## config.mk

```make
export PLATFORM = asap7
export DESIGN_NAME = text_console_writer
export DESIGN_NICKNAME = d
export VERILOG_FILES = /design/src/rtl/text_display_pkg.sv /design/src/rtl/text_addr_gen.sv /design/src/rtl/text_console_writer.sv
export SDC_FILE = /design/constraint.sdc
export NUM_CORES = 1
export LEC_CHECK = 0
export ABC_AREA = 1
export BUFFER_PORTS_ARGS = -buffer_cell BUFx2_ASAP7_75t_R
export CAP_MARGIN = 20
export CORE_MARGIN = 1.2
export CORE_UTILIZATION = 55
export CORNER = TC
export DETAILED_ROUTE_END_ITERATION = 12
export PLACE_DENSITY_LB_ADDON = 0.1
export SLEW_MARGIN = 20
export SYNTH_ARGS = -nofsm -noshare
export SYNTH_HDL_FRONTEND = slang
export SYNTH_SLANG_ARGS = --single-unit
```

## constraint.sdc

```tcl
# times in ps, capacitances in fF
create_clock -name clk -period 510 [get_ports clk]
set_input_delay 25.5 -clock clk [delete_from_list [all_inputs] [get_ports clk]]
set_output_delay 25.5 -clock clk [all_outputs]
set_load 1 [all_outputs]
```

## src/rtl/text_display_pkg.sv

```systemverilog
// Shared geometry and character constants for the text display.
// Both the console writer and the glyph/pixel reader import this so the
// character buffer layout is agreed in one place.
package text_display_pkg;

  localparam int COLS    = 80;   // characters per row (640 px / 8 px glyph)
  localparam int ROWS    = 60;   // character rows (480 px / 8 line glyph)
  localparam int ADDR_W  = 13;   // 2**ADDR_W >= COLS*ROWS
  localparam int GLYPH_W = 8;
  localparam int GLYPH_H = 8;

  localparam logic [7:0] ASCII_BS    = 8'h08;
  localparam logic [7:0] ASCII_LF    = 8'h0A;
  localparam logic [7:0] ASCII_FF    = 8'h0C;
  localparam logic [7:0] ASCII_CR    = 8'h0D;
  localparam logic [7:0] ASCII_SPACE = 8'h20;
  localparam logic [7:0] ASCII_TILDE = 8'h7E;

  // Writer FSM encoding
  localparam logic [1:0] ST_CLR_ALL  = 2'd0;
  localparam logic [1:0] ST_IDLE     = 2'd1;
  localparam logic [1:0] ST_CLR_LINE = 2'd2;

  // True for bytes that are stored as glyphs (space through tilde)
  function automatic logic is_printable(input logic [7:0] c);
    return (c >= ASCII_SPACE) && (c <= ASCII_TILDE);
  endfunction

endpackage

```

## src/rtl/text_addr_gen.sv

```systemverilog
// Cursor address generator: tracks the cursor's physical row and its base
// address (phys_row*COLS, stepped by COLS instead of multiplied), plus the
// scroll ring offset. Physical row always equals (scroll_row + cursor_row)
// mod ROWS, and every row advance (with or without scroll) steps it by one.
module text_addr_gen
  import text_display_pkg::*;
#(
  parameter int COLS   = text_display_pkg::COLS,
  parameter int ROWS   = text_display_pkg::ROWS,
  parameter int ADDR_W = text_display_pkg::ADDR_W
) (
  input  logic                    clk,
  input  logic                    rst_n,
  input  logic                    init_i,     // home: phys row 0, scroll 0
  input  logic                    adv_i,      // cursor moves down one physical row
  input  logic                    scroll_i,   // ring offset steps by one row
  input  logic [$clog2(COLS)-1:0] col_i,
  output logic [ADDR_W-1:0]       cur_addr_o, // col_i on the current row
  output logic [ADDR_W-1:0]       nxt_addr_o, // col_i on the following row
  output logic [$clog2(ROWS)-1:0] scroll_row_o
);

  localparam int ROW_W = $clog2(ROWS);
  localparam logic [ROW_W-1:0]  LAST_ROW = ROW_W'(ROWS - 1);

  logic [ROW_W-1:0]  phys_row_q, phys_row_d;
  logic [ADDR_W-1:0] row_base_q, row_base_d;
  logic [ROW_W-1:0]  scroll_q, scroll_d;
  logic [ROW_W-1:0]  phys_row_nxt;
  logic [ADDR_W-1:0] row_base_nxt;

  // Next-row values with wrap at the bottom of the ring, and register updates
  always_comb begin
    if (phys_row_q == LAST_ROW) begin
      phys_row_nxt = '0;
      row_base_nxt = '0;
    end else begin
      phys_row_nxt = phys_row_q + ROW_W'(1);
      row_base_nxt = row_base_q + ADDR_W'(COLS);
    end

    phys_row_d = phys_row_q;
    row_base_d = row_base_q;
    scroll_d   = scroll_q;
    if (init_i) begin
      phys_row_d = '0;
      row_base_d = '0;
      scroll_d   = '0;
    end else begin
      if (adv_i) begin
        phys_row_d = phys_row_nxt;
        row_base_d = row_base_nxt;
      end else begin
        phys_row_d = phys_row_q;
      end
      if (scroll_i) begin
        scroll_d = (scroll_q == LAST_ROW) ? '0 : scroll_q + ROW_W'(1);
      end else begin
        scroll_d = scroll_q;
      end
    end
  end

  // Row tracking registers, cleared by synchronous reset
  always_ff @(posedge clk) begin
    if (!rst_n) begin
      phys_row_q <= '0;
      row_base_q <= '0;
      scroll_q   <= '0;
    end else begin
      phys_row_q <= phys_row_d;
      row_base_q <= row_base_d;
      scroll_q   <= scroll_d;
    end
  end

  assign cur_addr_o   = row_base_q + ADDR_W'(col_i);
  assign nxt_addr_o   = row_base_nxt + ADDR_W'(col_i);
  assign scroll_row_o = scroll_q;

endmodule

```

## src/rtl/text_console_writer.sv

```systemverilog
// Character-stream writer for the text display buffer. Accepts ASCII over
// valid/ready, keeps a cursor, interprets CR/LF/BS/FF, wraps and scrolls
// via a ring offset, and clears the whole screen out of reset.
module text_console_writer
  import text_display_pkg::*;
#(
  parameter int COLS   = text_display_pkg::COLS,
  parameter int ROWS   = text_display_pkg::ROWS,
  parameter int ADDR_W = text_display_pkg::ADDR_W
) (
  input  logic                    clk,
  input  logic                    rst_n,
  input  logic                    char_valid,
  input  logic [7:0]              char_data,
  output logic                    char_ready,
  output logic                    buf_we,
  output logic [ADDR_W-1:0]       buf_addr,
  output logic [7:0]              buf_data,
  output logic [$clog2(ROWS)-1:0] scroll_row,
  output logic [$clog2(COLS)-1:0] cursor_col,
  output logic [$clog2(ROWS)-1:0] cursor_row
);

  localparam int COL_W = $clog2(COLS);
  localparam int ROW_W = $clog2(ROWS);
  localparam logic [COL_W-1:0]  LAST_COL  = COL_W'(COLS - 1);
  localparam logic [ROW_W-1:0]  LAST_ROW  = ROW_W'(ROWS - 1);
  localparam logic [ADDR_W-1:0] LAST_ADDR = ADDR_W'(COLS * ROWS - 1);

  logic [1:0]        state_q, state_d;
  logic              clr_pend_q, clr_pend_d;  // clear started but first write not yet issued
  logic [COL_W-1:0]  clr_col_q, clr_col_d;    // column of the clear write on the bus
  logic [COL_W-1:0]  col_q, col_d;
  logic [ROW_W-1:0]  row_q, row_d;
  logic              we_q, we_d;
  logic [ADDR_W-1:0] addr_q, addr_d;
  logic [7:0]        data_q, data_d;
  logic              ready_q, ready_d;

  logic              ag_init, ag_adv, ag_scroll;
  logic [COL_W-1:0]  ag_col;
  logic [ADDR_W-1:0] ag_cur_addr, ag_nxt_addr;
  logic              at_bottom;

  text_addr_gen #(
    .COLS   (COLS),
    .ROWS   (ROWS),
    .ADDR_W (ADDR_W)
  ) u_addr_gen (
    .clk          (clk),
    .rst_n        (rst_n),
    .init_i       (ag_init),
    .adv_i        (ag_adv),
    .scroll_i     (ag_scroll),
    .col_i        (ag_col),
    .cur_addr_o   (ag_cur_addr),
    .nxt_addr_o   (ag_nxt_addr),
    .scroll_row_o (scroll_row)
  );

  assign at_bottom = (row_q == LAST_ROW);

  // FSM, control-character decode and next write on the buffer port
  always_comb begin
    state_d    = state_q;
    clr_pend_d = clr_pend_q;
    clr_col_d  = clr_col_q;
    col_d      = col_q;
    row_d      = row_q;
    we_d       = 1'b0;
    addr_d     = addr_q;
    data_d     = data_q;
    ag_init    = 1'b0;
    ag_adv     = 1'b0;
    ag_scroll  = 1'b0;
    ag_col     = col_q;

    case (state_q)
      ST_CLR_ALL: begin
        // linear sweep of the whole buffer, addr_q doubles as the counter
        if (clr_pend_q) begin
          we_d       = 1'b1;
          addr_d     = '0;
          data_d     = ASCII_SPACE;
          clr_pend_d = 1'b0;
        end else if (addr_q == LAST_ADDR) begin
          state_d = ST_IDLE;
          col_d   = '0;
          row_d   = '0;
          ag_init = 1'b1;
        end else begin
          we_d   = 1'b1;
          addr_d = addr_q + ADDR_W'(1);
          data_d = ASCII_SPACE;
        end
      end

      ST_CLR_LINE: begin
        // blank the new bottom row; cursor row base already points at it
        if (clr_pend_q) begin
          ag_col     = '0;
          we_d       = 1'b1;
          addr_d     = ag_cur_addr;
          data_d     = ASCII_SPACE;
          clr_pend_d = 1'b0;
          clr_col_d  = '0;
        end else if (clr_col_q == LAST_COL) begin
          state_d = ST_IDLE;
        end else begin
          ag_col    = clr_col_q + COL_W'(1);
          we_d      = 1'b1;
          addr_d    = ag_cur_addr;
          data_d    = ASCII_SPACE;
          clr_col_d = clr_col_q + COL_W'(1);
        end
      end

      ST_IDLE: begin
        if (char_valid) begin
          if (is_printable(char_data)) begin
            we_d   = 1'b1;
            addr_d = ag_cur_addr;
            data_d = char_data;
            if (col_q == LAST_COL) begin
              col_d  = '0;
              ag_adv = 1'b1;
              if (at_bottom) begin
                // the glyph write goes out first, the line clear follows
                ag_scroll  = 1'b1;
                state_d    = ST_CLR_LINE;
                clr_pend_d = 1'b1;
              end else begin
                row_d = row_q + ROW_W'(1);
              end
            end else begin
              col_d = col_q + COL_W'(1);
            end
          end else begin
            case (char_data)
              ASCII_LF: begin
                col_d  = '0;
                ag_adv = 1'b1;
                if (at_bottom) begin
                  // first clear write issued right away on the next row
                  ag_scroll  = 1'b1;
                  state_d    = ST_CLR_LINE;
                  clr_pend_d = 1'b0;
                  clr_col_d  = '0;
                  ag_col     = '0;
                  we_d       = 1'b1;
                  addr_d     = ag_nxt_addr;
                  data_d     = ASCII_SPACE;
                end else begin
                  row_d = row_q + ROW_W'(1);
                end
              end
              ASCII_CR: begin
                col_d = '0;
              end
              ASCII_BS: begin
                if (col_q != '0) begin
                  ag_col = col_q - COL_W'(1);
                  col_d  = col_q - COL_W'(1);
                  we_d   = 1'b1;
                  addr_d = ag_cur_addr;
                  data_d = ASCII_SPACE;
                end else begin
                  col_d = col_q;
                end
              end
              ASCII_FF: begin
                state_d    = ST_CLR_ALL;
                clr_pend_d = 1'b0;
                we_d       = 1'b1;
                addr_d     = '0;
                data_d     = ASCII_SPACE;
              end
              default: begin
                col_d = col_q;
              end
            endcase
          end
        end else begin
          we_d = 1'b0;
        end
      end

      default: begin
        state_d    = ST_CLR_ALL;
        clr_pend_d = 1'b1;
      end
    endcase

    ready_d = (state_d == ST_IDLE);
  end

  // State and registered outputs; reset restarts a full-screen clear
  always_ff @(posedge clk) begin
    if (!rst_n) begin
      state_q    <= ST_CLR_ALL;
      clr_pend_q <= 1'b1;
      clr_col_q  <= '0;
      col_q      <= '0;
      row_q      <= '0;
      we_q       <= 1'b0;
      addr_q     <= '0;
      data_q     <= ASCII_SPACE;
      ready_q    <= 1'b0;
    end else begin
      state_q    <= state_d;
      clr_pend_q <= clr_pend_d;
      clr_col_q  <= clr_col_d;
      col_q      <= col_d;
      row_q      <= row_d;
      we_q       <= we_d;
      addr_q     <= addr_d;
      data_q     <= data_d;
      ready_q    <= ready_d;
    end
  end

  assign char_ready = ready_q;
  assign buf_we     = we_q;
  assign buf_addr   = addr_q;
  assign buf_data   = data_q;
  assign cursor_col = col_q;
  assign cursor_row = row_q;

endmodule

```

== Word-level counts from Yosys, hierarchy flattened ==
Index checks and enable logic that the tools add are counted.

* Bits in registers: 71
* Input bits: 11
* Output and inout bits: 42
* Word-level logic and storage cells: 162

* Add/subtract/negate cells: 10
* Order comparisons: 2
* Equal/unequal tests: 30
* Mux-type cells: 93
* Bitwise gates (word level): 1
* Reduce and logical (&&, ||, !) cells: 14

{| class="wikitable"
|+ Operator list
! kind !! count
|-
| two-way mux 7 bit || 17
|-
| two-way mux 13 bit || 9
|-
| one-hot mux 13 bit (3 select lines) || 2
|-
| one-hot mux 7 bit (2 select lines) || 5
|-
| two-way mux 8 bit || 8
|-
| two-way mux 6 bit || 9
|-
| one-hot mux 8 bit (3 select lines) || 2
|-
| equality test 8 x 4 -> 1 bit, second input constant || 4
|-
| adder 13 x 7 -> 13 bit || 2
|-
| two-way mux 1 bit || 26
|-
| adder 6 x 1 -> 6 bit, second input constant || 3
|-
| equality test 6 bit, second input constant || 3
|-
| two-way mux 2 bit || 8
|-
| inequality test 3 bit, second input constant || 5
|-
| adder 7 x 1 -> 7 bit, second input constant || 2
|-
| equality test 7 bit, second input constant || 2
|-
| adder 13 x 1 -> 13 bit, second input constant || 1
|-
| adder 13 x 7 -> 13 bit, second input constant || 1
|-
| equality test 13 bit, second input constant || 1
|-
| one-hot mux 6 bit (2 select lines) || 1
|-
| AND reduction 6 bit || 2
|-
| inequality test 2 bit, second input constant || 5
|-
| AND reduction 5 bit || 2
|-
| greater-or-equal comparator 8 x 6 -> 1 bit, second input constant || 1
|-
| other kinds (22) || 29
|}

== Longest topological paths before layout ==
* Depth after elaboration: 12
* Gate-level depth with buffers: 18
* Mapped depth without buffers: 18

== By module ==
Synthesis repeated with hierarchy kept, for this count alone.

* Cell total of the unflattened synthesis: 825
* Area, all modules: 94.551 um^2

{| class="wikitable"
|+ By module, submodules not included
! module !! times used !! cells an instance !! area an instance (um^2) !! sequential area each (um^2)
|-
| text_console_writer || 1 || 559 || 63.277 || 12.830
|-
| text_addr_gen || 1 || 266 || 31.274 || 7.290
|}

== Least setup slack after synthesis ==
OpenSTA, ideal clock, no wires.

* Kind: reg-to-reg
* Start: register char_ready (netlist name)
* End: register addr_q[7], in the netlist buf_addr[7]
* Library setup time: 20.6 ps
* Data arrival time: 409.4 ps
* Required time: 489.4 ps
* Path slack: 80.0 ps
* Stages on the path, launching flop included: 15
* Buffers on the path: 0
* Clock period less this slack: 430.0 ps
* Cell sequence: DFFHQNx1 > INVx4 > NAND2x2 > INVx2 > OAI21x1 > OAI21x1 > NOR2x2 > OAI21x1 > XNOR2x2 > NOR2x2 > NAND2x1 > AOI21x1 > XNOR2x2 > OA21x2 > AOI21x1

{| class="wikitable"
|+ RTL lines
! item !! line !! text
|-
| end signal, assigned || text_console_writer.sv:216 || <nowiki>addr_q <= addr_d;</nowiki>
|-
| end, declared || text_console_writer.sv:36 || <nowiki>logic [ADDR_W-1:0] addr_q, addr_d;</nowiki>
|}

==> reports/results.txt <==
share of layout cells above drive strength 1 = 25.7%
# resized after CTS = 0
switching share of power = 41.3%
f_max = 2130 MHz
Req. time, crit path = 562 ps
top-count cell post-synth = INVx1
CTS Root Buffer Type = BUFx4
wire length of the first global-routing pass = 2.98 mm
Mapped Nets = 810
Die W = 14.9 um
wire per inst = 1.92 um
Die Y = 14.9 um
CTS tree = built
Worst IR Drop VDD = 3.21 mV
clk sinks = 69
Top Ports = 53
skew final = 4.27 ps
min Tclk post-route = 469 ps
IO buf count = 51
cells after synthesis = 799
Post-synth top flop = DFFHQNx1
via count = 6610
Yosys cell types = 41
fin nets = 868
die area = 223 um^2
synthesized flop and latch total = 69
mean post-synth cell area = 0.108 um^2
CTS max path bufs = 2
clock power share = 18.5%
fin crit share = 91.9%
Rel. slew slack = 63.7%
crit path capture type = flip-flop
CP Launch Type = flip-flop
r2r setup slk = 41 ps
RSZ-0062 raised after global routing = false
Gate power share = 52.2%
fin util = 62.6%
Worst Path Arrival = 521 ps
Synth top area share = 23.3%
Final ANT Viol Nets = 0
1st-iter DRT viols = 118
# fillers = 885
top post-synthesis cells by area = DFFHQNx1 (23%), NOR2x1 (10%), NAND2x1 (7.9%)
drt first pass iters = 3
Setup-failing EPs final = 0
Placer Congestion = 0.577
vias per cell = 6.95
setup TNS = 0 ps
sequential area share after synthesis = 23.3%
DRC violations left = 0
ys async rst share = 0%
Initial Util = 57.0%
Worst Hold Class = in2reg
outcome = completed
routed wire length = 1.83 mm
Rows = 45
P_sw = 0.341 mW
critical path class = reg2reg
synth-to-layout area growth = 9.88%
Max H-tree Level = 3
Num CTS Buffers = 9
Final HPWL DP = 1.50 mm
Core Region = 152 um^2
vias in the first global route = 6245
Slew @ Worst Pin = 116 ps
total congestion overflow = 0
final instance area = 94.9 um^2
number of max-slew violations in the final report = 0
Ant. Diodes = 0
leakage = 90.7 nW
Final Hold Fails = 0
PwrDens = 8700 mW/mm^2
Post-synth top cells = INVx1 (122), NOR2x1 (100), NAND2x1 (78)
placed standard-cell area = 91.9 um^2
Global Route Usage Sum = 10.1%
Synth Warn # = 1
CTS clock-pin slew for the worst setup and hold paths = 23 ps
post-synth top area cell = DFFHQNx1
Clock Latency Late Sink = 65 ps
largest net degree at the start of global routing = 24
netlist area before placement = 86.3 um^2
Max Fanout on Critical Path = 10
Max Cap Viol = 0
Int Pwr = 0.484 mW
Sequential Power Share = 29.3%
[final timing paths]
kind / start / end / cells past startpoint
worst max-delay path: char_ready / buf_addr[7] / 16
worst min-delay path: char_data[0] / buf_data[0] / 3
worst max register to register: char_ready / buf_addr[7] / 16
worst min register to register: buf_addr[7] / buf_addr[7] / 2
[per-layer routing]
layer,global-route usage (%),up-vias,wire length [um]
M2,22.9,3526,687
M6,0,0,0
M7,0,-,0
M5,2.31,0,31
M1,-,2706,-
M4,2.80,40,193
M3,20.9,338,915
[cell usage in the layout (no fill, tap or decap), types with 9 or more instances in the layout]
master	n
NAND2x1	78
BUFx3	10
INVx1	122
OAI21x1	33
OA21x2	40
NAND3x1	13
AND3x1	52
AND2x2	35
AOI21x1	53
INVx2	11
XOR2x2	18
DFFHQNx1	69
BUFx2	55
OR3x1	32
NOR2x1	100
AO21x1	71
BUFx4	9
[registers in the layout, indices dropped and copies added, names as in the netlist]
name and cells:
buf_addr 13, u_addr_gen.row_base_q 13, buf_data 7, clr_col_q 7, cursor_col 7, cursor_row 6, u_addr_gen.phys_row_q 6, u_addr_gen.scroll_row_o 6
buf_we 1, char_ready 1, clr_pend_q 1, state_q 1
[area by class of cell]
cell class / count / area, um^2 / area share (%)
Timing Repair Buffer: 66 / 5.03 / 5.30
Tie cell: 1 / 0.0437 / 0.0461
Inverter: 135 / 6.14 / 6.47
Clock inverter: 2 / 0.190 / 0.200
Multi-Input combinational cell: 575 / 58.5 / 61.7
Tap cell: 90 / 2.62 / 2.77
Sequential cell: 69 / 20.1 / 21.2
Clock buffer: 13 / 2.20 / 2.32
[cells by family (layout without fill, tap and decap cells)]
logic type	count (synthesis)	in the layout	share of synthesized area (%)
AND/OR/NAND/NOR	340	340	37.7
buffers and inverters	154	216	8.87
flip-flops	69	69	23.3
XOR/XNOR	23	23	4.27
AO/OA/AOI/OAI	212	212	25.8
other	1	1	0.0507
[power by group through the flow]
stage / Clock (mW) / Sequential (mW) / Combinational [mW]
floorplan: 0 / 0.244 / 0.356
global placement: 0 / 0.249 / 0.420
detailed placement: 0 / 0.249 / 0.423
CTS: 0.154 / 0.242 / 0.425
global route: 0.159 / 0.244 / 0.454
finish: 0.153 / 0.242 / 0.431
[worst max-delay path, cell delays in order (launching register included)]
cell      delay (ps)
DFFHQNx1          77
INVx4             19
NAND2x2           24
INVx2             17
BUFx3             33
AND2x4            24
NAND2x1           10
NOR2x1            18
NOR2x2            23
NAND3x1           22
AOI21x1           20
OAI21x1           32
NAND2x1           16
AOI21x1           38
XNOR2x2           44
OA21x2            24
AOI21x1           12
[what timing repair did]
| action | CTS | global route |
|---|---|---|
| hold endpoints to repair | 4 | 0 |
| setup buffers | 0 | 3 |
| hold buffers | 4 | 0 |
| setup endpoints to repair | 0 | 3 |
[per-stage QoR]
step                hold WS (ps)  power, mW  std cells  setup slack, ps
finish                      5.38      0.825        951             41.1
global placement            65.9      0.669        929             38.3
global route                2.41      0.856        951             19.4
floorplan                   43.0      0.599        799             80.0
detailed placement          66.2      0.672        929             25.2
CTS                         3.97      0.821        948             27.1
No activity file was read; power rests on OpenSTA's default activity.
